==> src/rtl/threeadder_stream_unloader.sv <==
// threeadder_stream_unloader: loads a, b, c, registers the pairwise and triple sums, and streams them out as x, y, z, f.
module threeadder_stream_unloader #(
  parameter int WIDTH = 8
) (
  input  logic             clk,
  input  logic             rst_n,
  input  logic [WIDTH-1:0] in_data,
  input  logic             in_valid,
  output logic             in_ready,
  output logic [WIDTH-1:0] out_data,
  output logic             out_ovf,
  output logic             out_valid,
  input  logic             out_ready,
  output logic             out_last,
  output logic             busy
);
  typedef enum logic [2:0] {
    LOAD_A, LOAD_B, LOAD_C, COMPUTE, SEND_X, SEND_Y, SEND_Z, SEND_F
  } state_t;
  state_t state_q, state_d;
  logic [WIDTH-1:0] a_q, b_q, c_q, x_q, y_q, z_q, f_q;
  logic [3:0] ovf_q;
  logic [WIDTH:0] sum_x, sum_y, sum_z;
  logic [WIDTH+1:0] sum_f;
  logic in_fire, out_fire;
  assign in_fire  = in_valid && in_ready;
  assign out_fire = out_valid && out_ready;
  assign sum_x = {1'b0, a_q} + {1'b0, b_q};
  assign sum_y = {1'b0, b_q} + {1'b0, c_q};
  assign sum_z = {1'b0, a_q} + {1'b0, c_q};
  assign sum_f = {2'b0, a_q} + {2'b0, b_q} + {2'b0, c_q};
  always_ff @(posedge clk or negedge rst_n) begin
    if (!rst_n) state_q <= LOAD_A;
    else state_q <= state_d;
  end
  always_comb begin
    state_d = state_q;
    case (state_q)
      LOAD_A:  state_d = in_fire ? LOAD_B : LOAD_A;
      LOAD_B:  state_d = in_fire ? LOAD_C : LOAD_B;
      LOAD_C:  state_d = in_fire ? COMPUTE : LOAD_C;
      COMPUTE: state_d = SEND_X;
      SEND_X:  state_d = out_fire ? SEND_Y : SEND_X;
      SEND_Y:  state_d = out_fire ? SEND_Z : SEND_Y;
      SEND_Z:  state_d = out_fire ? SEND_F : SEND_Z;
      SEND_F:  state_d = out_fire ? LOAD_A : SEND_F;
      default: state_d = LOAD_A;
    endcase
  end
  always_ff @(posedge clk or negedge rst_n) begin
    if (!rst_n) begin
      a_q <= '0;
      b_q <= '0;
      c_q <= '0;
    end else if (in_fire) begin
      if (state_q == LOAD_A) a_q <= in_data;
      if (state_q == LOAD_B) b_q <= in_data;
      if (state_q == LOAD_C) c_q <= in_data;
    end
  end
  // results are captured once per frame and held for the whole send phase
  always_ff @(posedge clk or negedge rst_n) begin
    if (!rst_n) begin
      x_q   <= '0;
      y_q   <= '0;
      z_q   <= '0;
      f_q   <= '0;
      ovf_q <= '0;
    end else if (state_q == COMPUTE) begin
      x_q   <= sum_x[WIDTH-1:0];
      y_q   <= sum_y[WIDTH-1:0];
      z_q   <= sum_z[WIDTH-1:0];
      f_q   <= sum_f[WIDTH-1:0];
      ovf_q <= {|sum_f[WIDTH+1:WIDTH], sum_z[WIDTH], sum_y[WIDTH], sum_x[WIDTH]};
    end
  end
  always_comb begin
    in_ready  = state_q inside {LOAD_A, LOAD_B, LOAD_C};
    out_valid = state_q inside {SEND_X, SEND_Y, SEND_Z, SEND_F};
    out_last  = state_q == SEND_F;
    busy      = state_q != LOAD_A;
    out_data  = state_q == SEND_X ? x_q :
                state_q == SEND_Y ? y_q :
                state_q == SEND_Z ? z_q :
                state_q == SEND_F ? f_q : '0;
    out_ovf   = state_q == SEND_X ? ovf_q[0] :
                state_q == SEND_Y ? ovf_q[1] :
                state_q == SEND_Z ? ovf_q[2] :
                state_q == SEND_F ? ovf_q[3] : 1'b0;
  end
endmodule
==> config.mk <==
export PLATFORM = asap7
export DESIGN_NAME = threeadder_stream_unloader
export DESIGN_NICKNAME = d
export VERILOG_FILES = /design/src/rtl/threeadder_stream_unloader.sv
export SDC_FILE = /design/constraint.sdc
export NUM_CORES = 1
export LEC_CHECK = 0
export CAP_MARGIN = 25
export CORE_ASPECT_RATIO = 1.1
export CORE_MARGIN = 2.5
export CORE_UTILIZATION = 45
export CORNER = TC
export CTS_CLUSTER_DIAMETER = 20
export DETAILED_ROUTE_END_ITERATION = 12
export DONT_BUFFER_PORTS = 1
export PLACE_DENSITY_LB_ADDON = 0.05
export SLEW_MARGIN = 20
export SYNTH_ARGS = -nofsm -noshare
export SYNTH_HDL_FRONTEND = slang
export SYNTH_SLANG_ARGS = --single-unit
export TNS_END_PERCENT = 100
==> constraint.sdc <==
# times in ps, capacitances in fF
create_clock -name clk -period 460 [get_ports clk]
set_input_delay 138 -clock clk [delete_from_list [all_inputs] [get_ports clk]]
set_output_delay 138 -clock clk [all_outputs]
set_load 3 [all_outputs]
==> flow_metrics.py, run 1 <==
metrics = {
    "critical_path": {
        "reg2reg_to": "f_q[7]$_DFFE_PN0P_",
        "arrival_ps": 305,
        "reg2reg_from": "b_q[1]$_DFFE_PN0P_",
        "start_kind": "flop",
        "max_stage_delay_ps": 88,
        "reg2regPathDepth": 8,
        "endpoint_kind": "output port",
        "cp_max_fo": 11,
        "r2r_setup_slack_ps": 80,
        "cp_slowest_cell": "DFFASRHQNx1",
        "critPathRequiredTime_ps": 322,
        "cp_cell_sequence": "BUFx3, OR3x1, OAI22x1, AO221x1",
        "worstSetupPathType": "flop to output port",
    },
    "global_routing": {
        "grt_pass1_vias": 3892,
        "grt_pass1_wl_mm": 2.16,
        "grt_max_degree": 64,
        "grt_remaining_overflow": 0,
        "track_usage_pct": 5.74,
    },
    "place": {
        "place.gp.congestion": 0.551,
        "postPlaceCellArea_um2": 72.0,
        "dp_hpwl_mm": 1.05,
        "port_buffers": 0,
        "placed_cells": 610,
    },
    "layout": {
        "n_antenna_cell": 0,
        "drive_gt1_share_pct": 29.8,
        "fill_cells": 806,
        "final_cell_mix": "DFFASRHQNx1, TIEHIx1, INVx1",
        "fin_area_um2": 73.9,
        "nets": 553,
        "fin_cells": 625,
        "area_growth_pct": 9.13,
    },
    "sta": {
        "rsz0062_at_grt": "no",
        "tightestPinTransition_ps": 171,
        "skew_ps": 3.80,
        "final.period_utilization_pct": 96.2,
        "finalHoldWorstSlack_ps": 49.7,
        "finalHoldViolations": 0,
        "setup_tns_ps": 0,
        "max_freq_mhz": 2260,
        "slew_headroom_pct": 46.5,
        "period_minus_slack_ps": 443,
        "setup_viol": 0,
        "slew_viol_final": 0,
    },
    "drt": {
        "first_pass_iters": 4,
        "detail_route.vias_per_cell": 7.07,
        "drcViolationCount": 0,
        "ant_nets": 0,
        "first_iter_violations": 135,
        "routedWlPerCell_um": 2.24,
        "num_vias": 4416,
        "postRouteWirelength_mm": 1.40,
    },
    "die": {
        "die_area_um2": 298,
        "io_pins": 25,
        "fp.dieW_um": 16.7,
        "num_rows": 46,
        "coreArea_um2": 144,
        "start_util_pct": 46.9,
        "die_y_um": 17.9,
    },
    "synth": {
        "netlist.area_leader.share_pct": 35.3,
        "yosysUniqueCellTypes": 35,
        "syn_avg_cell_area_um2": 0.144,
        "ys.warnings.count": 1,
        "syn_inst": 471,
        "yosysSeqAreaShare_pct": 35.3,
        "synth_seq_cells": 63,
        "synth_top_area_cell": "DFFASRHQNx1",
        "synthTopCellsByArea": "DFFASRHQNx1, XNOR2x2, AO21x1",
        "syn_area_um2": 67.7,
    },
    "clock_tree": {
        "cts_buffer_depth": 2,
        "cts_sinks": 63,
        "h-tree-depth": 3,
        "cts_root_buf": "BUFx4",
        "clock_latency_ps": 63,
        "cts_tree": "built",
        "numCtsBuffers": 9,
        "cts.clk_slew.worst_paths_ps": 21,
        "postCtsHoldBufs": 0,
    },
    "run": {
        "drv_cap": 0,
    },
    "hold_path": {
        "hp-class": "input port to asynchronous set/reset pin",
    },
    "outcome": {
        "status": "complete, no violations",
    },
}
==> cell type report <==
type / count / area, µm² / area share (%)
repair buffers: 24 / 2.16 / 2.92
clock buffers: 14 / 1.78 / 2.41
tie cells: 63 / 2.76 / 3.73
clock inverters: 1 / 0.0875 / 0.118
multi-input cells: 317 / 38.3 / 51.8
flip-flops and latches: 63 / 23.9 / 32.3
inverters: 51 / 2.23 / 3.02
well taps: 92 / 2.68 / 3.63
==> worst max path at each step <==
stage | from | to | slack [ps] | depth (start not counted)
floorplan | state_q[0]$_DFF_PN0_ | out_data[0] | 83 | 5
global placement | state_q[2]$_DFF_PN0_ | out_data[4] | 75 | 3
detailed placement | state_q[2]$_DFF_PN0_ | out_data[4] | 69 | 3
CTS | state_q[2]$_DFF_PN0_ | out_data[4] | 14 | 4
global route | state_q[2]$_DFF_PN0_ | out_data[4] | 4 | 4
finish | state_q[2]$_DFF_PN0_ | out_data[4] | 17 | 4
==> through the flow <==
step | util (%) | worst slack [ps]
after global routing | 51.2 | 4.36
after global placement | 49.9 | 75.4
after detailed placement | 49.9 | 69.3
after floorplan | - | 82.9
after CTS | 51.2 | 13.5
final | 51.2 | 17.3
==> sequential cells by signal, summed over array words and instances, names as in the netlist <==
signal / cells
y_q: 8
f_q: 8
z_q: 8
x_q: 8
ovf_q: 4
a_q: 8
b_q: 8
c_q: 8
state_q: 3
==> cells by family (layout without fill, tap and decap cells) <==
family          after synthesis  in the layout  synth area share (%)
compound gates              143            143                  26.1
xor+xnor                     46             46                  11.0
fa+ha+maj                    23             23                  5.75
buf+inv                      90             90                  8.10
flops                        63             63                  35.3
other cells                   1             63                0.0646
simple gates                105            105                  13.7
==> per-layer routing <==
| metal | track usage (%) | vias to the layer above | wire (µm) | share of wire [%] |
|---|---|---|---|---|
| M1 | - | 1642 | - | - |
| M2 | 14.0 | 2549 | 593 | 42 |
| M3 | 10.5 | 201 | 659 | 47 |
| M4 | 1.68 | 24 | 110 | 7.9 |
| M5 | 1.85 | 0 | 33 | 2.4 |
| M6 | 0 | 0 | 0 | 0 |
| M7 | 0 | - | 0 | 0 |
==> cells in the mapped netlist, drive strengths merged <==
cell       count
AND2          16
AND3           8
AND4           5
AO21          42
AO211          1
AO22           5
AO221         21
AOI21          5
AOI211         5
AOI22          4
AOI221         3
BUF           39
DFFASRHQN     63
FA            12
INV           51
MAJ           11
NAND2         25
NOR2          33
OA21          18
OA211         10
OA22          10
OA221          2
OA222          3
OAI21          4
OAI22         10
OR2            5
OR3           10
OR4            3
TIEHI          1
XNOR2         27
XOR2          19
==> worst max-delay path, delay by kind of cell, from the launching register on <==
kind                   cells  cell delay [ps]
AO/OA/AOI/OAI              2               58
buffers and inverters      1               43
flip-flops                 1               88
AND/OR/NAND/NOR            1               49
==> repair_timing <==
item | CTS | global route
setup endpoints to repair | 2 | 0
resized for setup | 1 | 0
setup buffers | 0 | 0
Power of run 1 is not shown: default switching activity piles up to over one toggle a cycle in this logic, so the estimate is an artifact.
==> inputs of run 2 (changes only) <==
clock period = 400 ps   (was 460 ps; I/O delays follow)
==> flow_metrics.py, run 2 (synthesized netlist as in run 1, its figures left out) <==
metrics = {
    "critical_path": {
        "arrival_ps": 274,
        "reg2reg_from": "c_q[1]$_DFFE_PN0P_",
        "worstSetupPathType": "flop to output port",
        "endpoint_kind": "output port",
        "r2r_setup_slack_ps": 34,
        "reg2reg_to": "f_q[5]$_DFFE_PN0P_",
        "cp_max_fo": 6,
        "max_stage_delay_ps": 84,
        "reg2regPathDepth": 8,
        "cp_cell_sequence": "OR3x2, BUFx6f, OAI22x1, AO221x1",
        "cp_slowest_cell": "DFFASRHQNx1",
        "critPathRequiredTime_ps": 280,
        "start_kind": "flop",
    },
    "die": {
        "num_rows": 46,
        "die_area_um2": 298,
        "start_util_pct": 46.9,
        "die_y_um": 17.9,
        "io_pins": 25,
        "fp.dieW_um": 16.7,
        "coreArea_um2": 144,
    },
    "clock_tree": {
        "cts_buffer_depth": 2,
        "cts_sinks": 63,
        "cts_tree": "built",
        "numCtsBuffers": 9,
        "cts_root_buf": "BUFx4",
        "h-tree-depth": 3,
        "clock_latency_ps": 63,
        "cts.clk_slew.worst_paths_ps": 22,
        "postCtsHoldBufs": 0,
    },
    "sta": {
        "skew_ps": 3.59,
        "final.period_utilization_pct": 98.5,
        "slew_headroom_pct": 45.9,
        "finalHoldViolations": 0,
        "tightestPinTransition_ps": 173,
        "setup_viol": 0,
        "setup_tns_ps": 0,
        "period_minus_slack_ps": 394,
        "rsz0062_at_grt": "yes",
        "slew_viol_final": 0,
        "max_freq_mhz": 2540,
        "finalHoldWorstSlack_ps": 31.4,
    },
    "outcome": {
        "status": "complete, no violations",
    },
    "run": {
        "drv_cap": 0,
    },
    "layout": {
        "nets": 569,
        "n_antenna_cell": 0,
        "area_growth_pct": 11.5,
        "drive_gt1_share_pct": 33.5,
        "final_cell_mix": "DFFASRHQNx1, TIEHIx1, INVx1",
        "fill_cells": 800,
        "final_util_pct": 52.3,
    },
    "global_routing": {
        "grt_pass1_vias": 3966,
        "top_usage_layer": "M2",
        "grt_pass1_wl_mm": 2.15,
        "grt_use_m4_pct": 2.03,
        "grt_use_m2_pct": 13.9,
        "grt_remaining_overflow": 0,
        "use_m3_pct": 10.6,
        "grt_max_degree": 64,
        "track_usage_pct": 5.70,
    },
    "hold_path": {
        "hp-class": "input port to asynchronous set/reset pin",
    },
    "drt": {
        "ant_nets": 0,
        "detail_route.vias_per_cell": 7.10,
        "routedWlPerCell_um": 2.20,
        "num_vias": 4556,
        "first_iter_violations": 147,
        "postRouteWirelength_mm": 1.41,
        "drcViolationCount": 0,
        "first_pass_iters": 4,
    },
    "place": {
        "port_buffers": 0,
        "dp_hpwl_mm": 1.05,
        "place.gp.congestion": 0.553,
    },
}
run 2: changes by cell type in the layout (fill, tap and decap cells not counted), moves of 2 or more:
cell,change
BUFx3,+13
BUFx6f,+3
INVx1,-3
INVx2,+3
AND3x1,-2
AND3x2,+2
BUFx10,-2
INVx3,+2
OR3x1,-2
OR3x2,+2
run 2: worst max-delay path, delay by kind of cell (launching register included):
kind / cells / cell delay, ps
flip-flops: 1 / 84
AND/OR/NAND/NOR: 1 / 51
buffers and inverters: 1 / 25
AO/OA/AOI/OAI: 2 / 49
run 2: worst max path at each step:
stage | startpoint | to | slack, ps | cells after the start
after floorplan | c_q[5]$_DFFE_PN0P_ | ovf_q[3]$_DFFE_PN0P_ | 33 | 8
after global placement | c_q[1]$_DFFE_PN0P_ | f_q[7]$_DFFE_PN0P_ | 42 | 8
after detailed placement | c_q[1]$_DFFE_PN0P_ | f_q[7]$_DFFE_PN0P_ | 35 | 8
after CTS | state_q[0]$_DFF_PN0_ | out_data[1] | 0.3 | 5
after global routing | state_q[2]$_DFF_PN0_ | out_data[2] | -5 | 4
final | state_q[2]$_DFF_PN0_ | out_data[2] | 6 | 4
run 2: layout make-up:
| type | instances | area (µm²) | share of cell area [%] |
|---|---|---|---|
| multi-input combinational | 317 | 38.4 | 50.8 |
| sequential | 63 | 23.9 | 31.6 |
| timing repair buffer | 40 | 3.73 | 4.94 |
| tie | 63 | 2.76 | 3.65 |
| tap | 92 | 2.68 | 3.55 |
| inverter | 51 | 2.27 | 3.01 |
| clock buffer | 12 | 1.47 | 1.95 |
| clock inverter | 4 | 0.321 | 0.425 |
run 2: timing repair:
action                     in CTS  in global routing
setup endpoints to repair       9                  9
gates resized for setup         9                  4
pin swaps                       0                  4
setup buffers                   7                  3
run 2: metal layers:
metal	routed length (µm)	share of wire [%]
M3	667	47
M6	0	0
M2	624	44
M7	0	0
M4	98	6.9
M5	21	1.5
run 2: stage by stage:
| step | std cells | setup WS [ps] | cell area, µm² |
|---|---|---|---|
| 5_1_grt | 642 | -5.33 | 75.5 |
| 2_1_floorplan | 533 | 32.8 | 70.4 |
| 4_1_cts | 639 | 0.284 | 75.2 |
| 6_report | 642 | 5.90 | 75.5 |
| 3_3_place_gp | 616 | 41.9 | 72.5 |
| 3_5_place_dp | 616 | 34.7 | 72.5 |
Power of run 2 is left out for the same reason.
==> inputs of run 3 (changes only) <==
ABC_AREA = 1   (was default)
==> flow_metrics.py, run 3 <==
metrics = {
    "drt": {
        "ant_nets": 0,
        "routedWlPerCell_um": 2.00,
        "wl_m4_um": 104,
        "first_pass_iters": 3,
        "first_iter_violations": 107,
        "wl_m2_um": 584,
        "m3_length_um": 631,
        "postRouteWirelength_mm": 1.35,
        "num_vias": 4441,
        "detail_route.vias_per_cell": 6.57,
        "drcViolationCount": 0,
    },
    "synth": {
        "synthMostInstantiatedCell": "INVx1",
        "synth_seq_cells": 63,
        "ys.warnings.count": 1,
        "synth_xor_area_share_pct": 7.75,
        "yosysSeqAreaShare_pct": 36.3,
        "synthTopCellsByArea": "DFFASRHQNx1, AO21x1, NOR2x1",
        "ys_async_sr_fraction_pct": 100,
        "synth_simple_gate_area_share_pct": 19.9,
        "synth_comb_area_leader": "compound AO/OA/AOI/OAI gates",
        "syn_avg_cell_area_um2": 0.131,
        "synth.top_cells.by_count": "INVx1, AO21x1, DFFASRHQNx1, NOR2x1, NAND2x1",
        "synth_top_area_cell": "DFFASRHQNx1",
        "synthAdderAreaFrac_pct": 3.92,
        "netlist.area_leader.share_pct": 36.3,
        "syn_inst": 503,
        "synth-compound-area-share_pct": 23.4,
        "syn_area_um2": 65.9,
        "yosysUniqueCellTypes": 38,
        "synthFlopType": "DFFASRHQNx1",
    },
    "layout": {
        "final_common_cell": "INVx1",
        "n_antenna_cell": 0,
        "final_cell_mix": "INVx1, AO21x1, DFFASRHQNx1, TIEHIx1, NOR2x1",
        "nets": 603,
        "area_growth_pct": 11.5,
        "fin_area_um2": 73.5,
        "fill_cells": 792,
        "drive_gt1_share_pct": 19.5,
    },
    "sta": {
        "slew_viol_final": 0,
        "finalHoldViolations": 0,
        "worst_slack_ps": 2.00,
        "setup_viol": 0,
        "max_freq_mhz": 2510,
        "finalHoldWorstSlack_ps": 32.1,
        "rsz0062_at_grt": "yes",
        "skew_ps": 4.21,
        "tightestPinTransition_ps": 93.8,
        "final.period_utilization_pct": 99.5,
        "period_minus_slack_ps": 398,
        "slew_headroom_pct": 70.7,
    },
    "critical_path": {
        "r2r_setup_slack_ps": 29,
        "reg2reg_from": "b_q[4]$_DFFE_PN0P_",
        "cp_max_fo": 5,
        "reg2reg_to": "f_q[7]$_DFFE_PN0P_",
        "critPathRequiredTime_ps": 280,
        "start_kind": "flop",
        "arrival_ps": 278,
        "worstSetupPathType": "flop to output port",
        "endpoint_kind": "output port",
        "reg2regPathDepth": 11,
    },
    "place": {
        "port_buffers": 0,
        "postPlaceCellArea_um2": 71.0,
        "dp_hpwl_mm": 1.07,
        "post-place-ws_ps": 30.7,
        "place.gp.congestion": 0.558,
    },
    "die": {
        "fp.dieW_um": 16.5,
        "die_area_um2": 292,
        "io_pins": 25,
        "num_rows": 46,
        "die_y_um": 17.7,
        "start_util_pct": 46.3,
        "coreArea_um2": 142,
    },
    "hold_path": {
        "hp-class": "input port to asynchronous set/reset pin",
    },
    "clock_tree": {
        "cts_buffer_depth": 2,
        "h-tree-depth": 3,
        "clock_latency_ps": 64,
        "cts_sinks": 63,
        "cts.clk_slew.worst_paths_ps": 23,
        "cts_root_buf": "BUFx4",
        "numCtsBuffers": 9,
        "postCtsHoldBufs": 0,
        "cts_tree": "built",
    },
    "run": {
        "drv_cap": 0,
    },
    "outcome": {
        "status": "complete, no violations",
    },
    "global_routing": {
        "grt_pass1_vias": 3923,
        "track_usage_pct": 5.67,
        "grt_remaining_overflow": 0,
        "grt_max_degree": 64,
        "grt_pass1_wl_mm": 2.12,
    },
}
## run 3: logic make-up after synthesis
kind of cell,Yosys count
compound gates,144
xor+xnor,31
fa+ha+maj,13
buf+inv,108
flops,63
other cells,1
simple gates,143
## run 3: cell type report
cell class	count	area [µm²]	area share [%]
tie cells	63	2.76	3.75
multi-input cells	331	36.2	49.3
well taps	92	2.68	3.65
clock buffers	12	1.40	1.91
clock inverters	4	0.321	0.437
flip-flops and latches	63	23.9	32.5
repair buffers	23	2.13	2.90
inverters	88	4.07	5.54
## run 3: through the flow
stage	cells	TNS, ps	utilization (%)
after global routing	676	-47.5	51.7
after global placement	654	0	49.9
final	676	0	51.7
after CTS	674	0	51.5
after floorplan	565	0	-
after detailed placement	654	0	49.9
## run 3: worst max-delay path by stage
| stage | from | to | slack [ps] | cells after the start |
|---|---|---|---|---|
| floorplan | a_q[4]$_DFFE_PN0P_ | f_q[7]$_DFFE_PN0P_ | 52 | 11 |
| global placement | b_q[4]$_DFFE_PN0P_ | f_q[7]$_DFFE_PN0P_ | 41 | 11 |
| detailed placement | b_q[4]$_DFFE_PN0P_ | f_q[7]$_DFFE_PN0P_ | 31 | 11 |
| CTS | state_q[1]$_DFF_PN0_ | out_data[6] | 0.2 | 4 |
| global route | state_q[0]$_DFF_PN0_ | out_ovf | -8 | 5 |
| finish | state_q[0]$_DFF_PN0_ | out_data[6] | 2 | 4 |
## run 3: repair_timing
item,CTS,global route
pin swaps,0,2
setup buffers,4,2
endpoints found under the hold margin,0,0
endpoints found under the setup margin,9,9
resized for setup,9,4
## run 3: critical path, cell delays in order, from the launching register on
cell and delay, ps:
DFFASRHQNx1 78, BUFx3 30, AND3x2 27, AO32x1 36, AO221x1 43
## run 3: metal layers
layer | up-vias | global-route usage (%) | share of wire (%)
M1 | 1684 | - | -
M2 | 2547 | 13.7 | 43
M3 | 186 | 10.6 | 47
M4 | 24 | 1.77 | 7.7
M5 | 0 | 1.60 | 2.1
M6 | 0 | 0 | 0
M7 | - | 0 | 0
Power of run 3 is left out for the same reason.
